<file path="config.mk">
export PLATFORM = ihp-sg13g2
export DESIGN_NAME = axi_lite_up_bridge
export DESIGN_NICKNAME = d
export VERILOG_FILES = /design/src/rtl/axi_lite_up_bridge.sv
export SDC_FILE = /design/constraint.sdc
export NUM_CORES = 1
export LEC_CHECK = 0
export BUFFER_PORTS_ARGS = -buffer_cell sg13g2_buf_2
export CAP_MARGIN = 15
export CORE_AREA = 18 18 165 183
export DETAILED_ROUTE_END_ITERATION = 16
export DIE_AREA = 0 0 183 201
export PLACE_DENSITY = 0.95
export SETUP_SLACK_MARGIN = 0.1
export SYNTH_ARGS = -nofsm -noshare
export SYNTH_HDL_FRONTEND = slang
export SYNTH_SLANG_ARGS = --single-unit
</file>
<file path="constraint.sdc">
create_clock -name aclk -period 2.2 [get_ports aclk]
set_input_delay 0.44 -clock aclk [delete_from_list [all_inputs] [get_ports aclk]]
set_output_delay 0.44 -clock aclk [all_outputs]
set_load 0.01 [all_outputs]
</file>
<file path="src/rtl/axi_lite_up_bridge.sv">
// AXI4-Lite slave to up_ request/acknowledge register bus bridge.
// Independent write and read FSMs turn AXI handshakes into single-cycle up_ strobes.
module axi_lite_up_bridge #(
  parameter int unsigned ADDRESS_WIDTH = 32,
  parameter int unsigned ACK_TIMEOUT   = 255
) (
  input  logic                     aclk,
  input  logic                     arstn,
  input  logic                     s_axi_awvalid,
  input  logic [ADDRESS_WIDTH-1:0] s_axi_awaddr,
  input  logic [2:0]               s_axi_awprot,
  output logic                     s_axi_awready,
  input  logic                     s_axi_wvalid,
  input  logic [31:0]              s_axi_wdata,
  input  logic [3:0]               s_axi_wstrb,
  output logic                     s_axi_wready,
  output logic                     s_axi_bvalid,
  output logic [1:0]               s_axi_bresp,
  input  logic                     s_axi_bready,
  input  logic                     s_axi_arvalid,
  input  logic [ADDRESS_WIDTH-1:0] s_axi_araddr,
  input  logic [2:0]               s_axi_arprot,
  output logic                     s_axi_arready,
  output logic                     s_axi_rvalid,
  output logic [31:0]              s_axi_rdata,
  output logic [1:0]               s_axi_rresp,
  input  logic                     s_axi_rready,
  output logic                     up_wreq,
  output logic [ADDRESS_WIDTH-3:0] up_waddr,
  output logic [31:0]              up_wdata,
  input  logic                     up_wack,
  output logic                     up_rreq,
  output logic [ADDRESS_WIDTH-3:0] up_raddr,
  input  logic [31:0]              up_rdata,
  input  logic                     up_rack
);

  localparam int unsigned CntW = $clog2(ACK_TIMEOUT + 1);
  localparam logic [CntW-1:0] CntMax = CntW'(ACK_TIMEOUT - 1);

  localparam logic [1:0] StIdle = 2'd0;
  localparam logic [1:0] StAcc  = 2'd1;
  localparam logic [1:0] StWait = 2'd2;
  localparam logic [1:0] StResp = 2'd3;

  localparam logic [1:0] RespOkay   = 2'b00;
  localparam logic [1:0] RespSlverr = 2'b10;

  logic [1:0]               w_state_q, w_state_d;
  logic [CntW-1:0]          w_cnt_q, w_cnt_d;
  logic [1:0]               bresp_q, bresp_d;
  logic [ADDRESS_WIDTH-3:0] waddr_q, waddr_d;
  logic [31:0]              wdata_q, wdata_d;

  logic [1:0]               r_state_q, r_state_d;
  logic [CntW-1:0]          r_cnt_q, r_cnt_d;
  logic [1:0]               rresp_q, rresp_d;
  logic [ADDRESS_WIDTH-3:0] raddr_q, raddr_d;
  logic [31:0]              rdata_q, rdata_d;

  logic unused_ok;
  assign unused_ok = ^{s_axi_awprot, s_axi_arprot, s_axi_wstrb,
                       s_axi_awaddr[1:0], s_axi_araddr[1:0]};

  // Write path: AW and W are only taken together, never one alone.
  always_comb begin
    w_state_d = w_state_q;
    w_cnt_d   = w_cnt_q;
    bresp_d   = bresp_q;
    waddr_d   = waddr_q;
    wdata_d   = wdata_q;
    case (w_state_q)
      StIdle: if (s_axi_awvalid && s_axi_wvalid) w_state_d = StAcc;
      StAcc: begin
        waddr_d   = s_axi_awaddr[ADDRESS_WIDTH-1:2];
        wdata_d   = s_axi_wdata;
        w_cnt_d   = '0;
        w_state_d = StWait;
      end
      StWait: begin
        if (up_wack) begin
          bresp_d   = RespOkay;
          w_state_d = StResp;
        end else if (w_cnt_q == CntMax) begin
          bresp_d   = RespSlverr;
          w_state_d = StResp;
        end else begin
          w_cnt_d = w_cnt_q + CntW'(1);
        end
      end
      StResp: if (s_axi_bready) w_state_d = StIdle;
      default: w_state_d = StIdle;
    endcase
  end

  always_comb begin
    r_state_d = r_state_q;
    r_cnt_d   = r_cnt_q;
    rresp_d   = rresp_q;
    raddr_d   = raddr_q;
    rdata_d   = rdata_q;
    case (r_state_q)
      StIdle: if (s_axi_arvalid) r_state_d = StAcc;
      StAcc: begin
        raddr_d   = s_axi_araddr[ADDRESS_WIDTH-1:2];
        r_cnt_d   = '0;
        r_state_d = StWait;
      end
      StWait: begin
        if (up_rack) begin
          rdata_d   = up_rdata;
          rresp_d   = RespOkay;
          r_state_d = StResp;
        end else if (r_cnt_q == CntMax) begin
          rdata_d   = '0;
          rresp_d   = RespSlverr;
          r_state_d = StResp;
        end else begin
          r_cnt_d = r_cnt_q + CntW'(1);
        end
      end
      StResp: if (s_axi_rready) r_state_d = StIdle;
      default: r_state_d = StIdle;
    endcase
  end

  always_ff @(posedge aclk) begin
    if (!arstn) begin
      w_state_q <= StIdle;
      w_cnt_q   <= '0;
      bresp_q   <= '0;
      waddr_q   <= '0;
      wdata_q   <= '0;
      r_state_q <= StIdle;
      r_cnt_q   <= '0;
      rresp_q   <= '0;
      raddr_q   <= '0;
      rdata_q   <= '0;
    end else begin
      w_state_q <= w_state_d;
      w_cnt_q   <= w_cnt_d;
      bresp_q   <= bresp_d;
      waddr_q   <= waddr_d;
      wdata_q   <= wdata_d;
      r_state_q <= r_state_d;
      r_cnt_q   <= r_cnt_d;
      rresp_q   <= rresp_d;
      raddr_q   <= raddr_d;
      rdata_q   <= rdata_d;
    end
  end

  // The counter only sits at zero in the first WAIT cycle, which marks the strobe.
  assign s_axi_awready = (w_state_q == StAcc);
  assign s_axi_wready  = (w_state_q == StAcc);
  assign s_axi_bvalid  = (w_state_q == StResp);
  assign s_axi_bresp   = bresp_q;
  assign up_wreq       = (w_state_q == StWait) && (w_cnt_q == '0);
  assign up_waddr      = waddr_q;
  assign up_wdata      = wdata_q;

  assign s_axi_arready = (r_state_q == StAcc);
  assign s_axi_rvalid  = (r_state_q == StResp);
  assign s_axi_rresp   = rresp_q;
  assign s_axi_rdata   = rdata_q;
  assign up_rreq       = (r_state_q == StWait) && (r_cnt_q == '0);
  assign up_raddr      = raddr_q;

endmodule

</file>
<file path="ihp-sg13g2_excerpts/config.mk">
# Some lines of ihp-sg13g2/config.mk
# The design's config.mk overrides what is set with ?=.
export DONT_USE_CELLS += \
sg13g2_lgcp_1 \
sg13g2_sighold \
sg13g2_slgcp_1 \
sg13g2_dfrbp_2
export CORE_MARGIN ?= 17.5
export PLACE_DENSITY ?= 0.65
export MIN_ROUTING_LAYER    ?= Metal2
export MAX_ROUTING_LAYER    ?= Metal5
</file>
<file path="ihp-sg13g2_excerpts/tech.lef">
# Some lines of ihp-sg13g2/lef/sg13g2_tech.lef
LAYER Metal1
  TYPE ROUTING ;
  DIRECTION HORIZONTAL ;
  PITCH 0.42 ;
  WIDTH 0.16 ;
END Metal1
LAYER Metal2
  TYPE ROUTING ;
  DIRECTION VERTICAL ;
  PITCH 0.48 ;
  WIDTH 0.20 ;
END Metal2
LAYER Metal3
  TYPE ROUTING ;
  DIRECTION HORIZONTAL ;
  PITCH 0.42 ;
  WIDTH 0.20 ;
END Metal3
LAYER Metal4
  TYPE ROUTING ;
  DIRECTION VERTICAL ;
  PITCH 0.48 ;
  WIDTH 0.20 ;
END Metal4
LAYER Metal5
  TYPE ROUTING ;
  DIRECTION HORIZONTAL ;
  PITCH 0.42 ;
  WIDTH 0.20 ;
END Metal5
# Some lines of ihp-sg13g2/lef/sg13g2_stdcell.lef
SITE CoreSite
  CLASS CORE ;
  SIZE 0.48 BY 3.78 ;
END CoreSite
</file>
<file path="ihp-sg13g2_excerpts/setRC.tcl">
# Some lines of ihp-sg13g2/setRC.tcl
# kohm/um and pF/um, for estimates until the routed wires are extracted.
set_layer_rc -layer Metal2 -resistance 2.53519E-03 -capacitance 1.69121E-04
set_layer_rc -layer Metal3 -resistance 1.54329E-03 -capacitance 1.82832E-04
set_layer_rc -layer Metal4 -resistance 6.31424E-04 -capacitance 1.66454E-04
set_layer_rc -layer Metal5 -resistance 6.84051E-04 -capacitance 8.57431E-05
set_wire_rc -signal -resistance 2.07259E-03 -capacitance 1.73072E-04
set_wire_rc -clock -resistance 2.48603E-03 -capacitance 1.44812E-04
</file>
<file path="ihp-sg13g2_excerpts/cells.lib">
/* An excerpt, not the whole library; the values are those that the flow read. Cells: for some kinds
   of gate, the type with the most instances after synthesis. It also covers part of the worst setup
   path after layout. Delay tables are given for some arcs of that path, cut to the rows and columns
   near its slews and loads. Everything else is left out. */
/* ihp-sg13g2/lib/sg13g2_stdcell_typ_1p20V_25C.lib */
library (sg13g2_stdcell_typ_1p20V_25C) {
  delay_model : table_lookup;
  capacitive_load_unit (1,pf);
  leakage_power_unit : "1pW";
  time_unit : "1ns";
  voltage_unit : "1V";
  nom_temperature : 25;
  nom_voltage : 1.2;
  operating_conditions (sg13g2_stdcell_typ_1p20V_25C) {
    process : 1;
    temperature : 25;
    voltage : 1.2;
  }
  lu_table_template (TIMING_DELAY_7x7ds1) {
    variable_1 : input_net_transition;
    variable_2 : total_output_net_capacitance;
  }
  cell (sg13g2_a21oi_1) {
    area : 9.072;
    cell_leakage_power : 114.477;
    pin (Y) {
      direction : "output";
      function : "!((A1*A2)+B1)";
    }
    pin (A1) {
      direction : "input";
      capacitance : 0.00301392;
      rise_capacitance : 0.00298592;
      fall_capacitance : 0.00304192;
    }
    pin (A2) {
      direction : "input";
      capacitance : 0.00304949;
      rise_capacitance : 0.00309582;
      fall_capacitance : 0.00300316;
    }
    pin (B1) {
      direction : "input";
      capacitance : 0.00287829;
      rise_capacitance : 0.0029488;
      fall_capacitance : 0.00280779;
    }
  }
  cell (sg13g2_buf_2) {
    area : 9.072;
    pin (X) {
      direction : "output";
      function : "A";
      timing () {
        related_pin : "A";
        timing_sense : positive_unate;
        timing_type : combinational;
        cell_rise (TIMING_DELAY_7x7ds1) {
          index_1 ("0.0966, 0.174, 0.3294");
          index_2 ("0.001, 0.0468");
          values ( \
            "0.0935084, 0.164723", \
            "0.117733, 0.190429", \
            "0.152792, 0.229717" \
          );
        }
      }
    }
    pin (A) {
      direction : "input";
      capacitance : 0.00261926;
      rise_capacitance : 0.002663;
      fall_capacitance : 0.00257552;
    }
  }
  cell (sg13g2_dfrbpq_1) {
    area : 48.9888;
    cell_leakage_power : 510.516;
    pin (Q) {
      direction : "output";
      function : "IQ";
      timing () {
        related_pin : "CLK";
        timing_sense : non_unate;
        timing_type : rising_edge;
        cell_rise (TIMING_DELAY_7x7ds1) {
          index_1 ("0.0186, 0.0966, 0.174");
          index_2 ("0.0234, 0.039");
          values ( \
            "0.221556, 0.264872", \
            "0.259702, 0.303134", \
            "0.28525, 0.328671" \
          );
        }
      }
    }
    pin (CLK) {
      direction : "input";
      capacitance : 0.00276968;
      rise_capacitance : 0.00296935;
      fall_capacitance : 0.00253673;
    }
    pin (D) {
      direction : "input";
      capacitance : 0.00141962;
      rise_capacitance : 0.00140953;
      fall_capacitance : 0.00142972;
    }
    pin (RESET_B) {
      direction : "input";
      capacitance : 0.00508666;
      rise_capacitance : 0.00509659;
      fall_capacitance : 0.00507838;
    }
    ff (IQ,IQN) {
      clear : "RESET_B'";
      clocked_on : "CLK";
      next_state : "D";
    }
  }
  cell (sg13g2_nand2_1) {
    area : 7.2576;
    cell_leakage_power : 81.2456;
    pin (Y) {
      direction : "output";
      function : "!(A*B)";
      timing () {
        related_pin : "A";
        timing_sense : negative_unate;
        timing_type : combinational;
        cell_fall (TIMING_DELAY_7x7ds1) {
          index_1 ("0.0186, 0.0966");
          index_2 ("0.001, 0.0234, 0.039");
          values ( \
            "0.0301493, 0.124142, 0.187883", \
            "0.0529312, 0.165599, 0.230177" \
          );
        }
      }
    }
    pin (A) {
      direction : "input";
      capacitance : 0.00288593;
      rise_capacitance : 0.00292764;
      fall_capacitance : 0.00284422;
    }
    pin (B) {
      direction : "input";
      capacitance : 0.00297812;
      rise_capacitance : 0.00309603;
      fall_capacitance : 0.0028602;
    }
  }
  cell (sg13g2_nand2b_1) {
    area : 9.072;
    pin (Y) {
      direction : "output";
      function : "!(!A_N*B)";
      timing () {
        related_pin : "B";
        timing_sense : negative_unate;
        timing_type : combinational;
        cell_fall (TIMING_DELAY_7x7ds1) {
          index_1 ("0.0966, 0.174");
          index_2 ("0.001, 0.0234");
          values ( \
            "0.0611691, 0.167966", \
            "0.0754259, 0.198831" \
          );
        }
      }
    }
    pin (A_N) {
      direction : "input";
      capacitance : 0.00224218;
      rise_capacitance : 0.0022721;
      fall_capacitance : 0.00221226;
    }
    pin (B) {
      direction : "input";
      capacitance : 0.00302537;
      rise_capacitance : 0.00314371;
      fall_capacitance : 0.00290704;
    }
  }
  cell (sg13g2_nor2_1) {
    area : 7.2576;
    pin (Y) {
      direction : "output";
      function : "!(A+B)";
      timing () {
        related_pin : "B";
        timing_sense : negative_unate;
        timing_type : combinational;
        cell_rise (TIMING_DELAY_7x7ds1) {
          index_1 ("0.0966, 0.174");
          index_2 ("0.001, 0.0234");
          values ( \
            "0.0583183, 0.203188", \
            "0.0706742, 0.236449" \
          );
        }
      }
    }
    pin (A) {
      direction : "input";
      capacitance : 0.00304068;
      rise_capacitance : 0.00301218;
      fall_capacitance : 0.00306918;
    }
    pin (B) {
      direction : "input";
      capacitance : 0.00291906;
      rise_capacitance : 0.00299277;
      fall_capacitance : 0.00284534;
    }
  }
  cell (sg13g2_nor4_1) {
    area : 10.8864;
    pin (Y) {
      direction : "output";
      function : "!(A+B+C+D)";
      timing () {
        related_pin : "D";
        timing_sense : negative_unate;
        timing_type : combinational;
        cell_rise (TIMING_DELAY_7x7ds1) {
          index_1 ("0.0186, 0.0966");
          index_2 ("0.001, 0.0234");
          values ( \
            "0.0712824, 0.340684", \
            "0.0957404, 0.36616" \
          );
        }
      }
    }
    pin (A) {
      direction : "input";
      capacitance : 0.00298675;
      rise_capacitance : 0.0029524;
      fall_capacitance : 0.00302109;
    }
    pin (B) {
      direction : "input";
      capacitance : 0.003003;
      rise_capacitance : 0.00299387;
      fall_capacitance : 0.00301212;
    }
    pin (C) {
      direction : "input";
      capacitance : 0.00297233;
      rise_capacitance : 0.00298617;
      fall_capacitance : 0.00295848;
    }
    pin (D) {
      direction : "input";
      capacitance : 0.00283259;
      rise_capacitance : 0.00292446;
      fall_capacitance : 0.00274073;
    }
  }
}
</file>
* Word-level counts from Yosys, hierarchy flattened
Cells that the tools add are included.
Storage, ports and cells: bits in registers 148, input port bits 147, output and inout port bits 135, logic and storage cells 69
Operators by class: add/sub/neg operators 2, equality and inequality tests 18, multiplexer cells 22, reduce and logical (&&, ||, !) cells 17
Operators with widths (number):
- $mux 32 | 2
- $mux 8 | 4
- $pmux 8 s2 | 2
- $mux 2 | 12
- $add 8x1->8 const B | 2
- $eq 8x8->1 const B | 2
- $logic_not 8->1 | 2
- $pmux 2 s4 | 2
- $ne 2x2->1 const B | 6
- $reduce_and 3->1 | 4
- $eq 2x2->1 const B | 4
- $reduce_bool 2->1 | 4
- $ne 3x3->1 const B | 2
- $eq 2x1->1 const B | 2
- $logic_not 2->1 | 2
- $ne 2x1->1 const B | 2
- $reduce_and 2->1 | 2
- $logic_and 1x1->1 | 3

* Depth between registers and ports, before layout
word-level depth 4, gate-level depth with buffers 7, gate-level depth less buffers 4

* Worst setup path before layout
Ideal clock, no wire load.
kind register to output, start point register w_state_q[0], end point output port up_wreq, arrival time 718 ps, data required time 1760 ps, path slack 1042 ps, stages on the path, launching flop included 7, buffers on the path 2, cells stage by stage dfrbpq_1 buf_2 nand2b_1 buf_4 nor2_1 nand2_1 nor4_1
Between the ends: word-level cells in the longest chain between the ends 2
Ends and longest elaborated chain:
- start, declared | RTL line 49 | logic [1:0] w_state_q, w_state_d;
- start signal, assigned | RTL line 129 | w_state_q <= StIdle;
- start signal, assigned | RTL line 140 | w_state_q <= w_state_d;
- $eq 2x2->1 | RTL line 158 | assign up_wreq = (w_state_q == StWait) && (w_cnt_q == '0);
- $logic_and 1x1->1 | RTL line 158
- end, declared | RTL line 28 | output logic up_wreq,
No other way between the ends.

* Worst setup path after layout
start point register w_state_q[1], end point output port up_wreq
The elaborated chain is that of the path after synthesis.

* Cells and area after synthesis, for the excerpt's cell types
Instances and area:
- nand2_1 | number 163, total area 1183.0 um2
- dfrbpq_1 | number 146, total area 7152.4 um2
- a21oi_1 | number 104, total area 943.5 um2
- nand2b_1 | number 42, total area 381.0 um2
- buf_2 | number 19, total area 172.4 um2
- nor2_1 | number 15, total area 108.9 um2
- nor4_1 | number 10, total area 108.9 um2
- other types (29) | number 242, total area 2756.6 um2
- total | number 741, total area 12806.6 um2

* Cell delays on the worst setup path of the routed design
Loads are pin plus wire capacitance. Wire resistance can move a delay away from a plain table lookup.
Launch: kind register to output, launch clock arrival 0.3626 ns
Arc by arc:
- dfrbpq_1 | pins CLK -> Q, edge in and out rise -> rise, input wire delay 0.0000 ns, slew at the input 0.0249 ns, load 0.0288 pF, cell delay 0.2395 ns, output arrival 0.6022 ns
- nand2b_1 | pins B -> Y, edge in and out rise -> fall, input wire delay 0.0004 ns, slew at the input 0.1226 ns, load 0.0192 pF, cell delay 0.1572 ns, output arrival 0.7598 ns
- nor2_1 | pins B -> Y, edge in and out fall -> rise, input wire delay 0.0002 ns, slew at the input 0.1308 ns, load 0.0071 pF, cell delay 0.1059 ns, output arrival 0.8659 ns
- nand2_1 | pins A -> Y, edge in and out rise -> fall, input wire delay 0.0000 ns, slew at the input 0.0946 ns, load 0.0034 pF, cell delay 0.0643 ns, output arrival 0.9302 ns
- nor4_1 | pins D -> Y, edge in and out fall -> rise, input wire delay 0.0000 ns, slew at the input 0.0452 ns, load 0.0058 pF, cell delay 0.1373 ns, output arrival 1.0675 ns
- buf_2 | pins A -> X, edge in and out rise -> rise, input wire delay 0.0001 ns, slew at the input 0.1571 ns, load 0.0135 pF, cell delay 0.1322 ns, output arrival 1.1998 ns
End of the path: arrival time 1.2000 ns, data required time 1.7600 ns, path slack 0.5600 ns

==> flow_metrics.env <==
export IMPL_grt_remaining_overflow=0
export IMPL_cap_violations=0
export IMPL_p_leak_nw=522
export IMPL_diodes=0
export IMPL_slew_viol_final=0
export IMPL_cp_required_ps=1760
export IMPL_worstRegToRegCells=7
export IMPL_cts_hold_buf=0
export IMPL_total_power_w=0.00749
export IMPL_power_internal_w=0.00618
export IMPL_n_fill_cell=1019
export IMPL_first_pass_iters=4
export IMPL_area_growth_pct=36.8
export IMPL_pre_cts_ws_ps=727
export IMPL_cts_made_buffers=49
export IMPL_nWellTaps=0
export IMPL_finalCritPeriodShare_pct=74.5
export IMPL_min_path_type="in -> reg"
export IMPL_cp_max_fo=7
export IMPL_grt_max_degree=17
export IMPL_clock_skew_final_ps=7.09
export IMPL_hold_viol=0
export IMPL_regArea_um2=7150
export IMPL_cts_tree="done"
export IMPL_violations="max-fanout violations"
export IMPL_viasPerCell=5.28
export IMPL_drv_fanout=1
export IMPL_fin_crit_ps=1640
export IMPL_io_pins=282
export IMPL_pwr_share_clk_pct=41.5
export IMPL_antenna_found_initial=0
export IMPL_timing_rr_start="w_state_q[0]$_SDFFE_PN0P_"
export IMPL_core_area_um2=23800
export IMPL_yosysWarnings=1
export IMPL_grt_pass1_wl_um=45000
export IMPL_worstHoldStart="s_axi_rready"
export IMPL_globalRouteTotalUtil_pct=10.6
export IMPL_port_buffers=265
export IMPL_drive_gt1_share_pct=29.0
export IMPL_synth_seq_cells=146
export IMPL_place_congestion=0.564
export IMPL_outcome="complete, but fails checks"
export IMPL_ant_nets=0
export IMPL_synth_area_um2=12800
export IMPL_cts_setup_buffers=0
export IMPL_num_rows=43
export IMPL_r2r_end="up_waddr[1]$_SDFFE_PN0P_"
export IMPL_hold_end="r_state_q[1]$_SDFFE_PN0P_"
export IMPL_grt_setup_unrepaired="no"
export IMPL_hpwl_um=23100
export IMPL_seq_area_frac_synth_pct=55.8
export IMPL_syn_inst=741
export IMPL_start_kind="flip-flop"
export IMPL_root_buffer="buf_8"
export IMPL_drtIter0Drc=335
export IMPL_switching_share_pct=17.5
export IMPL_clock_sinks=146
export IMPL_grt_pass1_vias=6438
export IMPL_worstPathArrival_ps=1200
export IMPL_clock_fmax_ghz=0.610
export IMPL_irDropWorstVdd_uv=9200
export IMPL_setup_viol=0
export IMPL_pwr_share_seq_pct=51.1
export IMPL_wl_per_cell_um=24.1
export IMPL_slew_headroom_pct=87.9
export IMPL_worstSetupPathType="reg -> out"
export IMPL_worst_slew_pin_slew_ps=303
export IMPL_cts_htree_levels=5
export IMPL_dieArea_um2=36800
export IMPL_synth_area_per_cell_um2=17.3
export IMPL_power_density_nw_per_um2=427
export IMPL_min_path_cells=2
export IMPL_crit_path_end_kind="primary output"
export IMPL_wirelength_um=29400
export IMPL_switching_power_w=0.00131
export IMPL_synth_distinct_cells=36
export IMPL_synthFlopType="dfrbpq_1"
export IMPL_cts_path_max_buffers=3
export IMPL_setup_tns_ps=0
export IMPL_ctsResizeCount=0
export IMPL_clk_pin_slew_ps=20
export IMPL_r2r_setup_slack_ps=690
export IMPL_fin_nets=1355
export IMPL_multi_input_area_um2=4710
export IMPL_dieWidth_um=183
export IMPL_fin_ws_ps=560
export IMPL_dieHeight_um=201
export IMPL_worstSkewPairLatency_ps=360
export IMPL_comb_power_share_pct=7.4
export IMPL_via_count=6446
export IMPL_drc=0
export IMPL_start_util_pct=53.8
==> power groups by stage <==
stage	registers [W]	logic [W]	clock network, W
after floorplan	0.00386	0.000307	0
after global placement	0.00385	0.000528	0
after detailed placement	0.00385	0.000541	0
after CTS	0.00383	0.000548	0.00313
after global routing	0.00383	0.000610	0.00326
final	0.00383	0.000554	0.00311
==> flip-flops by register name, summed over array words and instances, names as in the netlist <==
signal and count:
up_wdata 32, s_axi_rdata 32, r_cnt_q 8, r_state_q 2, s_axi_rresp 1, w_cnt_q 8
up_waddr 30, s_axi_bresp 1, w_state_q 2, up_raddr 30
==> layout by cell type (no fill, tap or decap), drive strengths merged <==
cell type / n
nor2: 16
buf: 387
tielo: 2
nand3b: 2
dfrbpq: 146
o21ai: 39
nand3: 6
nor3: 6
a22oi: 33
a21oi: 133
and2: 5
inv: 25
nand4: 4
and3: 1
nor4: 12
xnor2: 9
xor2: 1
nand2: 164
a221oi: 2
a21o: 2
nor2b: 35
or2: 1
nand2b: 43
tiehi: 146
==> how the worst max path moves through the flow <==
stage               cells past startpoint                       from                            to
floorplan                               6  w_state_q[0]$_SDFFE_PN0P_                       up_wreq
global placement                        6                    up_rack   s_axi_rdata[5]$_SDFFE_PN0P_
detailed placement                      6                    up_rack  s_axi_rdata[13]$_SDFFE_PN0P_
CTS                                     5  w_state_q[0]$_SDFFE_PN0P_                       up_wreq
global route                            5  w_state_q[1]$_SDFFE_PN0P_                       up_wreq
finish                                  5  w_state_q[1]$_SDFFE_PN0P_                       up_wreq
==> layout make-up <==
cell class | instances | share of cell area (%)
Clock buffer | 49 | 8.59
Clock inverter | 14 | 0.435
Inverter | 11 | 0.373
Multi-Input combinational cell | 514 | 26.9
Sequential cell | 146 | 40.8
Tie cell | 148 | 6.13
Timing Repair Buffer | 338 | 16.8
==> cell families after synthesis <==
group	Yosys count	synth area share [%]
xor gates and xnor gates	10	1.13
and+or+nand+nor	295	19.0
DFF	146	55.8
buffers and inverters	79	7.25
AOI/OAI and AO/OA	209	16.6
other	2	0.113
==> metal layers <==
layer / up-vias / global-route usage (%) / wire length (µm)
Metal5: - / 0 / 0
Metal4: 0 / 0.150 / 975
Metal3: 166 / 14.9 / 11900
Metal2: 2865 / 29.3 / 16500
Metal1: 3415 / - / -
==> per-stage QoR <==
stage                     hold slack (ps)  std cells  area, µm²  util [%]
after detailed placement              278       1157      15900      67.0
after CTS                             218       1220      17500      73.6
after global routing                  214       1220      17500      73.6
after floorplan                       287        887      13900         -
after global placement                276       1157      15900      67.0
final                                 230       1220      17500      73.6
==> Yosys cell counts, types with 8 or more instances <==
cell	n	area share, %
nor4_1	10	0.85
dfrbpq_1	146	56
o21ai_1	39	2.8
a21oi_2	29	3.3
nand2_1	163	9.2
xnor2_1	9	1.0
inv_1	8	0.34
a22oi_1	33	2.8
buf_1	28	1.6
a21oi_1	104	7.4
nor2_1	15	0.85
buf_8	10	1.8
nor2b_1	34	2.4
nand2b_1	42	3.0
buf_2	19	1.3
buf_4	8	0.91
==> critical path, cell delays in order (launching register included) <==
cell and delay, ps:
dfrbpq_1 240, nand2b_1 160, nor2_1 110, nand2_1 60, nor4_1 140, buf_2 130
Power figures use the tool's default switching activity.
